==> config.mk <==
export PLATFORM = asap7
export DESIGN_NAME = mem_arbiter
export DESIGN_NICKNAME = d
export VERILOG_FILES = /design/src/rtl/mem_arbiter.sv
export SDC_FILE = /design/constraint.sdc
export NUM_CORES = 1
export LEC_CHECK = 0
export BUFFER_PORTS_ARGS = -buffer_cell BUFx2_ASAP7_75t_R
export CAP_MARGIN = 20
export CELL_PAD_IN_SITES_DETAIL_PLACEMENT = 1
export CELL_PAD_IN_SITES_GLOBAL_PLACEMENT = 1
export CORE_AREA = 1 1 12.4 12.6
export CORNER = BC
export CTS_BUF_LIST = BUFx8_ASAP7_75t_R
export CTS_CLUSTER_SIZE = 14
export DETAILED_ROUTE_END_ITERATION = 16
export DIE_AREA = 0 0 13.4 13.6
export PLACE_DENSITY = 0.93
export SLEW_MARGIN = 10
export SYNTH_ARGS = -nofsm -noshare
export SYNTH_HDL_FRONTEND = slang
export SYNTH_SLANG_ARGS = --single-unit
==> constraint.sdc <==
# times in ps, capacitances in fF
create_clock -name clk -period 185 [get_ports clk]
set_clock_uncertainty 5 [all_clocks]
set_input_delay 27.75 -clock clk [delete_from_list [all_inputs] [get_ports clk]]
set_output_delay 27.75 -clock clk [all_outputs]
set_load 5 [all_outputs]
==> src/rtl/mem_arbiter.sv <==
// Two-client (instruction fetch / data) arbiter onto a single memory port, one transaction at a time.
// Optional round-robin tie-breaking is enabled by defining MEM_ARBITER_RR_EN; otherwise data has fixed priority.
module mem_arbiter #(
  parameter int ADDR_WIDTH = 16,
  parameter int DATA_WIDTH = 16
) (
  input  logic                    clk,
  input  logic                    rst_n,
  // instruction-fetch client
  input  logic                    i_read,
  input  logic [ADDR_WIDTH-1:0]   i_address,
  output logic [DATA_WIDTH-1:0]   i_rdata,
  output logic                    i_resp,
  // data client
  input  logic                    d_read,
  input  logic                    d_write,
  input  logic [DATA_WIDTH/8-1:0] d_wmask,
  input  logic [ADDR_WIDTH-1:0]   d_address,
  input  logic [DATA_WIDTH-1:0]   d_wdata,
  output logic [DATA_WIDTH-1:0]   d_rdata,
  output logic                    d_resp,
  // downstream memory
  output logic                    pmem_read,
  output logic                    pmem_write,
  output logic [DATA_WIDTH/8-1:0] pmem_wmask,
  output logic [ADDR_WIDTH-1:0]   pmem_address,
  output logic [DATA_WIDTH-1:0]   pmem_wdata,
  input  logic [DATA_WIDTH-1:0]   pmem_rdata,
  input  logic                    pmem_resp,
  // debug view of the FSM state (0 IDLE, 1 BUSY, 2 RESP)
  output logic [1:0]              o_dbg_state
);

  localparam int MASK_WIDTH = DATA_WIDTH / 8;

  // Handshake: a client holds its request until its one-cycle resp pulse and drops
  // it the next cycle; memory holds pmem_read/pmem_write until one pmem_resp cycle.
  typedef enum logic [1:0] {
    ST_IDLE = 2'd0,
    ST_BUSY = 2'd1,
    ST_RESP = 2'd2
  } state_t;

  state_t r_state;
  state_t w_state_next;

  logic                  w_d_req;
  logic                  w_i_req;
  logic                  w_grant_d;
  logic                  w_start;
  logic                  w_done;

  logic                  r_client_d;
  logic                  r_pmem_read;
  logic                  r_pmem_write;
  logic [MASK_WIDTH-1:0] r_pmem_wmask;
  logic [ADDR_WIDTH-1:0] r_pmem_address;
  logic [DATA_WIDTH-1:0] r_pmem_wdata;
  logic [DATA_WIDTH-1:0] r_i_rdata;
  logic [DATA_WIDTH-1:0] r_d_rdata;
  logic                  r_i_resp;
  logic                  r_d_resp;

  assign w_d_req = d_read | d_write;
  assign w_i_req = i_read;
  assign w_start = (r_state == ST_IDLE) && (w_d_req || w_i_req);
  assign w_done  = (r_state == ST_BUSY) && pmem_resp;

`ifdef MEM_ARBITER_RR_EN
  // 1 = data client was granted last; reset value favours data on the first tie
  logic r_last_d;

  assign w_grant_d = w_d_req && (!w_i_req || !r_last_d);

  always_ff @(posedge clk or negedge rst_n) begin
    if (!rst_n) begin
      r_last_d <= 1'b0;
    end else if (w_start) begin
      r_last_d <= w_grant_d;
    end
  end
`else
  assign w_grant_d = w_d_req;
`endif

  always_ff @(posedge clk or negedge rst_n) begin
    if (!rst_n) begin
      r_state <= ST_IDLE;
    end else begin
      r_state <= w_state_next;
    end
  end

  always_comb begin
    w_state_next = r_state;
    case (r_state)
      ST_IDLE: if (w_start) w_state_next = ST_BUSY;
      ST_BUSY: if (w_done)  w_state_next = ST_RESP;
      ST_RESP: w_state_next = ST_IDLE;
      default: w_state_next = ST_IDLE;
    endcase
  end

  always_ff @(posedge clk or negedge rst_n) begin
    if (!rst_n) begin
      r_client_d     <= 1'b0;
      r_pmem_read    <= 1'b0;
      r_pmem_write   <= 1'b0;
      r_pmem_wmask   <= '0;
      r_pmem_address <= '0;
      r_pmem_wdata   <= '0;
      r_i_rdata      <= '0;
      r_d_rdata      <= '0;
      r_i_resp       <= 1'b0;
      r_d_resp       <= 1'b0;
    end else begin
      r_i_resp <= 1'b0;
      r_d_resp <= 1'b0;
      if (w_start) begin
        r_client_d <= w_grant_d;
        if (w_grant_d) begin
          // a simultaneous read and write from the data client is a write
          r_pmem_write   <= d_write;
          r_pmem_read    <= !d_write;
          r_pmem_address <= d_address;
          r_pmem_wmask   <= d_wmask;
          r_pmem_wdata   <= d_write ? d_wdata : '0;
        end else begin
          r_pmem_write   <= 1'b0;
          r_pmem_read    <= 1'b1;
          r_pmem_address <= i_address;
          r_pmem_wmask   <= '1;
          r_pmem_wdata   <= '0;
        end
      end
      if (w_done) begin
        r_pmem_read  <= 1'b0;
        r_pmem_write <= 1'b0;
        if (r_client_d) begin
          r_d_rdata <= pmem_rdata;
          r_d_resp  <= 1'b1;
        end else begin
          r_i_rdata <= pmem_rdata;
          r_i_resp  <= 1'b1;
        end
      end
    end
  end

  assign pmem_read    = r_pmem_read;
  assign pmem_write   = r_pmem_write;
  assign pmem_wmask   = r_pmem_wmask;
  assign pmem_address = r_pmem_address;
  assign pmem_wdata   = r_pmem_wdata;
  assign i_rdata      = r_i_rdata;
  assign d_rdata      = r_d_rdata;
  assign i_resp       = r_i_resp;
  assign d_resp       = r_d_resp;
  assign o_dbg_state  = r_state;

endmodule
; ---- Word-level counts from Yosys, hierarchy flattened
; Index checks and enable logic that the tools add are counted.
[totals]
mem_count = 0
romBits = 0
register_bits = 73
ramBits = 0
latchBits = 0
in_bits = 72
[op_classes]
mux = 17
add_sub_neg = 0
n_reduce_logical = 9
bitwise = 2
n_mul = 0
eq_ne = 3
div_mod_pow = 0
order_cmp = 0
shift = 0
[op_table]
columns = op, n
row1 = 16-bit 2-to-1 mux, 3
row2 = 1-bit 2-to-1 mux, 10
row3 = 2-bit 2-to-1 mux, 3
row4 = 2-bit AND reduction, 3
row5 = "2-bit != test, second input constant", 2
row6 = 2-bit case mux with 2 select lines, 1
row7 = "2-bit by 1-bit == test with 1-bit output, second input constant", 1
row8 = 1-bit logical AND, 2
row9 = 2-bit logical NOT, 1
row10 = 2-bit nonzero test, 1
row11 = 1-bit logical NOT, 1
row12 = 1-bit logical OR, 1
row13 = 1-bit inverter, 1
row14 = 1-bit bitwise OR, 1

; ---- Longest topological paths before layout
; Gate-level depths: netlist of run 1.
[logic_depth]
ltp_word = 5
depth_mapped = 6
ltp_nobuf = 3

; ---- Worst setup path before layout of run 1
; Ideal clock, no wire load.
[synth_timing]
kind = register to register
from = register r_client_d
to = register r_i_resp (netlist: i_resp)
path_stages_with_launch = 5
arrival_ps = 147.0
setup_ps = 14.7
t_required_ps = 165.3
slack_ps = 18.3
n_path_buf = 1
cell_sequence = DFFASRHQNx1 > INVx1 > OR4x2 > BUFx4f > INVx1
[synth_between]
elab_chain_cells = 2
[synth_lines]
columns = item, line_no
row1 = "start, declared", 53  ; logic r_client_d;
row2 = "start signal, assigned", 120  ; r_client_d <= w_grant_d;
row3 = 1-bit 2-to-1 mux, 139  ; if (r_client_d) begin
row4 = 1-bit 2-to-1 mux, 136  ; if (w_done) begin
row5 = "end signal, assigned", 114  ; r_i_resp <= 1'b0;
row6 = "end signal, assigned", 117  ; r_i_resp <= 1'b0;
row7 = "end signal, assigned", 144  ; r_i_resp <= 1'b1;
row8 = "end, declared", 61  ; logic r_i_resp;
; Every way passes these cells.
; A chain may end at the register's enable or synchronous reset.

; ---- Worst setup path in the final report of run 1
[layout_timing]
from = register r_state[0] (netlist: o_dbg_state[0])
to = output o_dbg_state[0]
[layout_rtl]
columns = item, line_no
row1 = "start, declared", 44  ; state_t r_state;
row2 = "start signal, assigned", 90  ; r_state <= w_state_next;
row3 = "end, declared", 31  ; output logic [1:0] o_dbg_state
; No word-level cell between the ends.

==> impl_metrics.csv, run 1 <==
group,metric,value,unit
timing,setup-violations-final,0,
layout,antenna_cells,0,
cts,cts_max_level,3,
routing,m2_length,464,um
timing,period_minus_slack,178.8,ps
run_status,status,"completed",
floorplan,initial_core_util,40.25,%
layout,multi_input_area,17.82,um^2
routing,m3WireLength,656,um
timing,max_freq,5592,MHz
floorplan,die-area,182.2,um^2
layout,register_area,27.67,um^2
yosys,synth_cell_types,23,
cts,cts_tree,"done",
critical_path,critical_path.startpoint,"o_dbg_state[0]",
timing,relSlewSlack,79.93,%
layout,final_cell_area,69.37,um^2
yosys,yosys_warnings,1,
cts,clk_path_buf_depth,2,
global_route,grt_max_degree,36,
place,gp_congestion,0.5474,
yosys,synth_seq_cells,73,
routing,drc_errors,0,
place,hpwl,1036,um
floorplan,die_w,13.40,um
yosys,syn_area,51.76,um^2
cts,cts-root-buf,"BUFx8",
critical_path,r2r_slack,19,ps
yosys,async_reset_ff_share,100.0,%
layout,nets,651,
layout,area_growth,34.03,%
cts,insertion_delay,39,ps
floorplan,coreArea,128.6,um^2
routing,drt-initial-drc-count,90,
critical_path,arrival,146,ps
layout,n_fill_cell,942,
critical_path,reg2regPathDepth,4,
critical_path,required,152,ps
routing,dr.pass1.iters,4,
routing,wl_m4,146,um
place,placed_area,66.86,um^2
timing,hold-worst-slack,2.922,ps
yosys,avgSynthCellArea,0.1434,um^2
global_route,grt_pass1_wl,2122,um
routing,wl,1325,um
floorplan,row_count,42,
critical_path,start_kind,"register",
routing,drtAntennaViolNets,0,
timing,rsz0062_at_grt,"false",
timing,finalMaxSlewViolations,0,
critical_path,r2r-start,"o_dbg_state[1]",
cts,clock-sinks,73,
hold_path,hold_path_class,"primary input to asynchronous set/reset pin",
cts,clk_pin_slew_worst_paths,11,ps
critical_path,cp_max_fo,26,
global_route,grt-ovfl-total,0,
layout,drive_above_1_share,39.28,%
global_route,first_global_vias,4354,
yosys,ys_seq_area_share,53.46,%
critical_path,timing.critical_path.to_type,"output pin",
pwr,power_density,49290,nW/um^2
pwr,peakVddDrop,11.26,mV
yosys,synth_flop_cell,"DFFASRHQNx1",
routing,routedWlPerCell,1.987,um
place,numPortBuffers,143,
cts,cts_buffers,9,
timing,finalHoldViolCount,0,
critical_path,crit_type,"register to output pin",
routing,vias,4219,
global_route,groute.usage.overall,9.190,%
timing,worst_slew_pin_slew,64.21,ps
timing,period_share,96.66,%
yosys,syn_inst,361,
critical_path,r2r_end,"pmem_address[11]",
run,drv_cap,0,
floorplan,io_pins,144,
pwr,p_leak,31.40,nW
routing,viasPerCell,6.325,
floorplan,dieHeight,13.60,um
timing,fin_tns_setup,0,ps
-- how the worst max path moves through the flow --
stage / end / cells past startpoint / slack [ps]
finish: o_dbg_state[0] / 3 / 6
global route: o_dbg_state[0] / 3 / 0.8
CTS: o_dbg_state[0] / 3 / 5
detailed placement: pmem_address[13] / 4 / 21
global placement: pmem_address[14] / 4 / 23
floorplan: i_resp / 4 / 18
-- registers in the layout (all words and copies together), names as in the netlist --
register      flops
d_rdata          16
i_rdata          16
pmem_address     16
pmem_wdata       16
o_dbg_state       2
pmem_wmask        2
d_resp            1
i_resp            1
pmem_read         1
pmem_write        1
r_client_d        1
-- logic make-up after synthesis --
kind of cell | count (synthesis) | share of synthesized area (%)
and+or+nand+nor | 75 | 14.82
buffers and inverters | 108 | 12.03
AOI/OAI and AO/OA | 104 | 19.61
DFF | 73 | 53.46
other | 1 | 0.08451
-- cells in the mapped netlist (3+ instances only) --
master / n / area share, %
INVx1: 77 / 6.5
DFFASRHQNx1: 73 / 53
AO21x1: 56 / 9.5
OA21x2: 33 / 6.5
AND5x1: 32 / 7.2
BUFx2: 19 / 2.7
AND3x1: 18 / 3.0
OR3x1: 18 / 3.0
AO21x2: 10 / 2.0
BUFx6f: 7 / 2.0
BUFx3: 3 / 0.51
-- cell usage in the layout, fill, tap and decap left out, types with 2 or more instances in the layout --
cell type,count
OA21x2,33
AND3x1,18
OR4x2,2
DFFASRHQNx1,73
INVx1,78
INVx3,2
BUFx3,14
AOI22x1,2
AND5x1,32
AO21x1,56
BUFx8,11
BUFx2,145
BUFx6f,5
INVx2,2
NAND2x1,2
TIEHIx1,73
OR3x1,18
AO21x2,10
-- layer usage --
| metal | vias up | part of all wire, % | global-route usage (%) |
|---|---|---|---|
| M1 | 1583 | - | - |
| M2 | 2273 | 35 | 18.32 |
| M3 | 293 | 50 | 19.55 |
| M4 | 70 | 11 | 3.889 |
| M5 | 0 | 4.4 | 3.148 |
| M6 | 0 | 0 | 0 |
| M7 | - | 0 | 0 |
-- through the flow --
step / utilization, % / cells / worst slack (ps) / power, mW
2_1_floorplan: - / 433 / 18.31 / 2.482
3_3_place_gp: 52.00 / 648 / 23.40 / 2.914
3_5_place_dp: 52.00 / 648 / 21.07 / 2.946
4_1_cts: 53.93 / 667 / 4.736 / 3.436
5_1_grt: 53.95 / 667 / 0.8367 / 3.531
6_report: 53.95 / 667 / 6.181 / 3.419
-- final cells by class --
type / count / share of cell area (%)
Inverter: 78 / 4.960
Multi-Input combinational cell: 179 / 25.68
Sequential cell: 73 / 39.89
Clock buffer: 11 / 2.774
Tie cell: 73 / 4.603
Tap cell: 84 / 3.531
Timing Repair Buffer: 165 / 18.22
Clock inverter: 4 / 0.3363
-- worst max-delay path: stages (launching register included) --
cell and delay, ps:
DFFASRHQNx1 42, INVx1 12, BUFx5 25, BUFx3 22
-- report_power, final --
| part | switching, mW | total, mW | internal [mW] |
|---|---|---|---|
| logic | 1.12 | 1.86 | 0.739 |
| registers | 0.0987 | 1.08 | 0.981 |
| clock network | 0.207 | 0.482 | 0.275 |
-- what timing repair did --
action | in CTS | in global routing
gates resized for setup | 2 | 1
endpoints found under the setup margin | 1 | 1
endpoints found under the hold margin | 19 | 0
hold buffers | 3 | 0
setup buffers | 1 | 0
Power figures use the tool's default switching activity.
==> inputs of run 2 (changes only) <==
--- a/config.mk
+++ b/config.mk
@@ -9,13 +9,14 @@
 export CAP_MARGIN = 20
 export CELL_PAD_IN_SITES_DETAIL_PLACEMENT = 1
 export CELL_PAD_IN_SITES_GLOBAL_PLACEMENT = 1
-export CORE_AREA = 1 1 12.4 12.6
+export CORE_AREA = 1 1 13.7 11.4
 export CORNER = BC
 export CTS_BUF_LIST = BUFx8_ASAP7_75t_R
 export CTS_CLUSTER_SIZE = 14
 export DETAILED_ROUTE_END_ITERATION = 16
-export DIE_AREA = 0 0 13.4 13.6
+export DIE_AREA = 0 0 14.7 12.4
 export PLACE_DENSITY = 0.93
+export SKIP_CTS_REPAIR_TIMING = 1
 export SLEW_MARGIN = 10
 export SYNTH_ARGS = -nofsm -noshare
 export SYNTH_HDL_FRONTEND = slang
==> run 2 against run 1 <==
Compared with the run above:
- worst hold slack lost 0.69 ps
- utilization down 0.80 points
- via count did not move
- register-to-register slack barely moved
- cell area shrank 0.67%
==> impl_metrics.csv, run 2 (synthesis gave the netlist of run 1 again) <==
group,metric,value,unit
run_status,status,"completed",
routing,dr.pass1.iters,3,
routing,routedWlPerCell,2.043,um
layout,utilization,53.15,%
layout,layout_commonest_cell,"BUFx2",
timing,rsz0062_at_grt,"false",
place,dpl.cell_count,636,
floorplan,die-area,182.3,um^2
critical_path,crit_slowest_cell,"DFFASRHQNx1",
timing,period_minus_slack,178.6,ps
floorplan,row_count,38,
global_route,grt-ovfl-total,0,
routing,viasPerCell,6.441,
timing,relSlewSlack,52.55,%
critical_path,r2r_slack,20,ps
floorplan,die_w,14.70,um
floorplan,io_pins,144,
routing,vias,4219,
run,drv_cap,0,
layout,stdcell_count,655,
critical_path,crit_type,"register to output pin",
timing,period_share,96.57,%
place,gp_congestion,0.5558,
critical_path,start_kind,"register",
timing,worst_slew_pin_slew,151.8,ps
timing,setup-violations-final,0,
floorplan,dieHeight,12.40,um
place,numPortBuffers,143,
cts,cts_max_level,3,
cts,clock-sinks,73,
cts,cts_tree,"done",
critical_path,cp_cell_sequence,"INVx1 -> BUFx10 -> BUFx4f",
cts,cts_buffers,9,
cts,clk_pin_slew_worst_paths,11,ps
floorplan,coreArea,129.6,um^2
routing,drtAntennaViolNets,0,
global_route,first_global_vias,4265,
critical_path,critPathBufInv,3,
global_route,grt_max_degree,74,
critical_path,required,152,ps
routing,wl,1338,um
cts,cts-root-buf,"BUFx8",
pwr,peakVddDrop,9.488,mV
layout,nets,647,
timing,max_freq,5598,MHz
pwr,power_density,49690,nW/um^2
critical_path,crit_family,"buffers and inverters",
global_route,groute.usage.overall,9.143,%
critical_path,r2r-start,"o_dbg_state[1]",
critical_path,r2r_end,"pmem_wdata[3]",
layout,area_growth,33.13,%
critical_path,reg2regPathDepth,4,
layout,antenna_cells,0,
critical_path,slowest_delay,46,ps
critical_path,timing.critical_path.to_type,"output pin",
pwr,p_leak,31.26,nW
layout,final_cell_mix,"BUFx2 (145), INVx1 (78), DFFASRHQNx1 (73), TIEHIx1 (73), AO21x1 (56)",
routing,drt-initial-drc-count,69,
timing,finalMaxSlewViolations,0,
place,hpwl,1017,um
timing,finalHoldViolCount,0,
hold_path,hold_path_class,"primary input to asynchronous set/reset pin",
critical_path,arrival,146,ps
global_route,grt_pass1_wl,2122,um
layout,drive_above_1_share,38.86,%
critical_path,cp_max_fo,35,
routing,drc_errors,0,
cts,clk_path_buf_depth,2,
cts,insertion_delay,39,ps
floorplan,initial_core_util,39.92,%
-- run 2: power breakdown --
part           internal, mW  total (mW)  leakage [nW]  switching (mW)
combinational         0.745        1.86          21.1            1.12
sequential            0.982        1.08          8.38           0.101
clock                 0.275       0.480          1.80           0.205
total                  2.00        3.42          31.3            1.42
-- run 2: stage by stage --
stage	setup TNS (ps)	setup WS, ps	total power, mW	cell area (um^2)	hold WS (ps)
2_1_floorplan	0	18.31	2.482	54.91	5.847
3_3_place_gp	0	17.16	2.916	66.34	33.49
3_5_place_dp	0	12.01	2.946	66.34	34.75
4_1_cts	-0.6516	-0.6516	3.430	68.50	-4.438
5_1_grt	0	0.4076	3.540	68.91	3.407
6_report	0	6.352	3.424	68.91	2.229
-- run 2: layout make-up --
class,instances,area [um^2]
Clock inverter,4,0.2333
Multi-Input combinational cell,179,17.82
Sequential cell,73,27.67
Tie cell,73,3.193
Clock buffer,11,1.925
Tap cell,76,2.216
Fill cell,935,60.74
Inverter,78,3.441
Timing Repair Buffer,161,12.41
-- run 2: tightest hold or removal path: cells and delay by family --
family,cells,cell delay (ps)
buf+inv,3,41
-- run 2: how the worst max path moves through the flow --
stage | start | end | slack [ps] | cells past startpoint
final | o_dbg_state[0] | o_dbg_state[0] | 6 | 3
after global placement | d_write | pmem_address[8] | 17 | 5
after CTS | o_dbg_state[0] | o_dbg_state[0] | -0.7 | 3
after detailed placement | d_write | pmem_address[1] | 12 | 5
after floorplan | r_client_d | i_resp | 18 | 4
after global routing | o_dbg_state[0] | o_dbg_state[0] | 0.4 | 3
-- run 2: per-layer routing --
metal  GRT usage (%)  vias to the layer above  wire, um
M7                 0                        -         0
M6                 0                        0         0
M5             2.140                        0        43
M4             5.144                       66       165
M3             18.65                      304       653
M2             19.00                     2274       475
M1                 -                     1575         -
==> inputs of run 3 (changes only) <==
--- a/config.mk
+++ b/config.mk
@@ -9,13 +9,13 @@
 export CAP_MARGIN = 20
 export CELL_PAD_IN_SITES_DETAIL_PLACEMENT = 1
 export CELL_PAD_IN_SITES_GLOBAL_PLACEMENT = 1
-export CORE_AREA = 1 1 13.7 11.4
+export CORE_AREA = 1 1 13.9 11.5
 export CORNER = BC
-export CTS_BUF_LIST = BUFx8_ASAP7_75t_R
+export CTS_BUF_LIST = BUFx8_ASAP7_75t_R BUFx16f_ASAP7_75t_R
 export CTS_CLUSTER_SIZE = 14
 export DETAILED_ROUTE_END_ITERATION = 16
-export DIE_AREA = 0 0 14.7 12.4
-export PLACE_DENSITY = 0.93
+export DIE_AREA = 0 0 14.9 12.5
+export PLACE_DENSITY = 0.91
 export SKIP_CTS_REPAIR_TIMING = 1
 export SLEW_MARGIN = 10
 export SYNTH_ARGS = -nofsm -noshare
==> constraint.sdc (replaced) <==
# times in ps, capacitances in fF
create_clock -name clk -period 185 [get_ports clk]
set_clock_uncertainty 5 [all_clocks]
set_input_delay 9.25 -clock clk [delete_from_list [all_inputs] [get_ports clk]]
set_output_delay 9.25 -clock clk [all_outputs]
set_load 5 [all_outputs]
==> run 3 against run 2 <==
Compared with the run above:
- routed wire length increased by 18%
- critical endpoint unchanged
- cell area up 7.3%
- fmax up 2.1%
- highest routed layer unchanged
- utilization up 2.9 points
==> impl_metrics.csv, run 3 (synthesis gave the netlist of run 1 again) <==
group,metric,value,unit
cts,cts-root-buf,"BUFx8",
timing,setup_ws,10.04,ps
place,place_ws,22.33,ps
floorplan,die_w,14.90,um
global_route,first_global_vias,4340,
cts,cts_max_level,3,
place,hpwl,1061,um
global_route,groute.usage.overall,9.171,%
floorplan,initial_core_util,39.25,%
timing,fin_tns_setup,0,ps
hold_path,hold_path_class,"primary input to asynchronous set/reset pin",
critical_path,crit_type,"register to output pin",
timing,period_minus_slack,175.0,ps
critical_path,crit_family,"buffers and inverters",
floorplan,coreArea,131.9,um^2
floorplan,io_pins,144,
layout,stdcell_count,728,
critical_path,critPathBufInv,3,
cts,insertion_delay,40,ps
global_route,use_m3,18.53,%
timing,rsz0062_at_grt,"false",
timing,finalMaxSlewViolations,0,
place,placed_area,66.37,um^2
place,numPortBuffers,143,
pwr,total_power,3.452,mW
layout,antenna_cells,0,
critical_path,start_kind,"register",
critical_path,cp_cell_sequence,"INVx1 -> BUFx6f -> BUFx2",
layout,nets,719,
layout,layout_commonest_cell,"BUFx2",
critical_path,slowest_delay,49,ps
timing,finalHoldViolCount,0,
critical_path,arrival,161,ps
routing,routedWlPerCell,2.168,um
layout,final_cell_mix,"BUFx2 (216), INVx1 (79), DFFASRHQNx1 (73), TIEHIx1 (73), AO21x1 (56)",
floorplan,row_count,38,
global_route,grt_pass1_wl,2181,um
routing,viasPerCell,6.482,
place,dpl.cell_count,637,
cts,clock-sinks,73,
layout,utilization,56.05,%
critical_path,timing.critical_path.to_type,"output pin",
routing,drc_errors,0,
routing,wl,1578,um
timing,worst_slew_pin_slew,93.23,ps
pwr,peakVddDrop,9.459,mV
critical_path,crit_slowest_cell,"DFFASRHQNx1",
cts,clk_path_buf_depth,2,
layout,final_cell_area,73.91,um^2
global_route,grt_busiest_layer,"M2",
floorplan,die-area,186.3,um^2
global_route,grt_util_m4,4.909,%
global_route,grt_max_degree,36,
cts,cts_buffers,9,
layout,area_growth,42.79,%
floorplan,dieHeight,12.50,um
timing,relSlewSlack,70.87,%
timing,hold-worst-slack,0.6720,ps
timing,period_share,94.57,%
cts,cts_tree,"done",
pwr,power_density,46710,nW/um^2
global_route,grt_util_m2,19.26,%
place,gp_congestion,0.5812,
timing,setup-violations-final,0,
global_route,grt-ovfl-total,0,
routing,drtAntennaViolNets,0,
run,drv_cap,0,
critical_path,cp_max_fo,35,
cts,clk_pin_slew_worst_paths,12,ps
timing,max_freq,5716,MHz
critical_path,required,171,ps
routing,vias,4719,
routing,dr.pass1.iters,3,
pwr,p_leak,34.11,nW
routing,drt-initial-drc-count,81,
run_status,status,"completed",
layout,drive_above_1_share,45.55,%
-- run 3: cell types whose count changed in the layout (fill, tap and decap cells not counted), sizes merged --
| cell | previous run | this run |
|---|---|---|
| INV | 82 | 85 |
| BUF | 172 | 242 |
-- run 3: tightest hold or removal path, stage by stage --
cell and delay (ps):
BUFx2 10, BUFx2 12, BUFx2 17, BUFx6f 20
-- run 3: layout make-up --
| class | count | area, um^2 |
|---|---|---|
| Tie cell | 73 | 3.193 |
| Clock buffer | 9 | 1.575 |
| Fill cell | 1014 | 57.96 |
| Sequential cell | 73 | 27.67 |
| Clock inverter | 7 | 0.4666 |
| Multi-Input combinational cell | 179 | 17.82 |
| Inverter | 78 | 3.441 |
| Timing Repair Buffer | 233 | 17.53 |
| Tap cell | 76 | 2.216 |
-- run 3: worst paths after layout --
path | slack (ps) | from | to | cells after the start
max in group asynchronous | 133 | rst_n | pmem_wdata[15] | 4
min in group clk | 1 | d_wmask[0] | pmem_wmask[0] | 5
min reg2reg | 34 | pmem_wmask[0] | pmem_wmask[0] | 1
max reg2reg | 14 | o_dbg_state[0] | pmem_wdata[1] | 5
max | 10 | o_dbg_state[0] | o_dbg_state[0] | 3
min | 0.7 | rst_n | pmem_address[10] | 4
-- run 3: per-layer routing --
layer	wire length [um]	vias to the layer above
M1	-	1720
M2	546	2581
M3	800	352
M4	182	66
M5	48	0
M6	0	0
M7	0	-
-- run 3: report_power, final --
| part | switching (mW) | internal (mW) | total, mW |
|---|---|---|---|
| Combinational | 1.15 | 0.762 | 1.91 |
| Clock | 0.227 | 0.236 | 0.463 |
| Sequential | 0.0993 | 0.981 | 1.08 |
| Total | 1.47 | 1.98 | 3.45 |
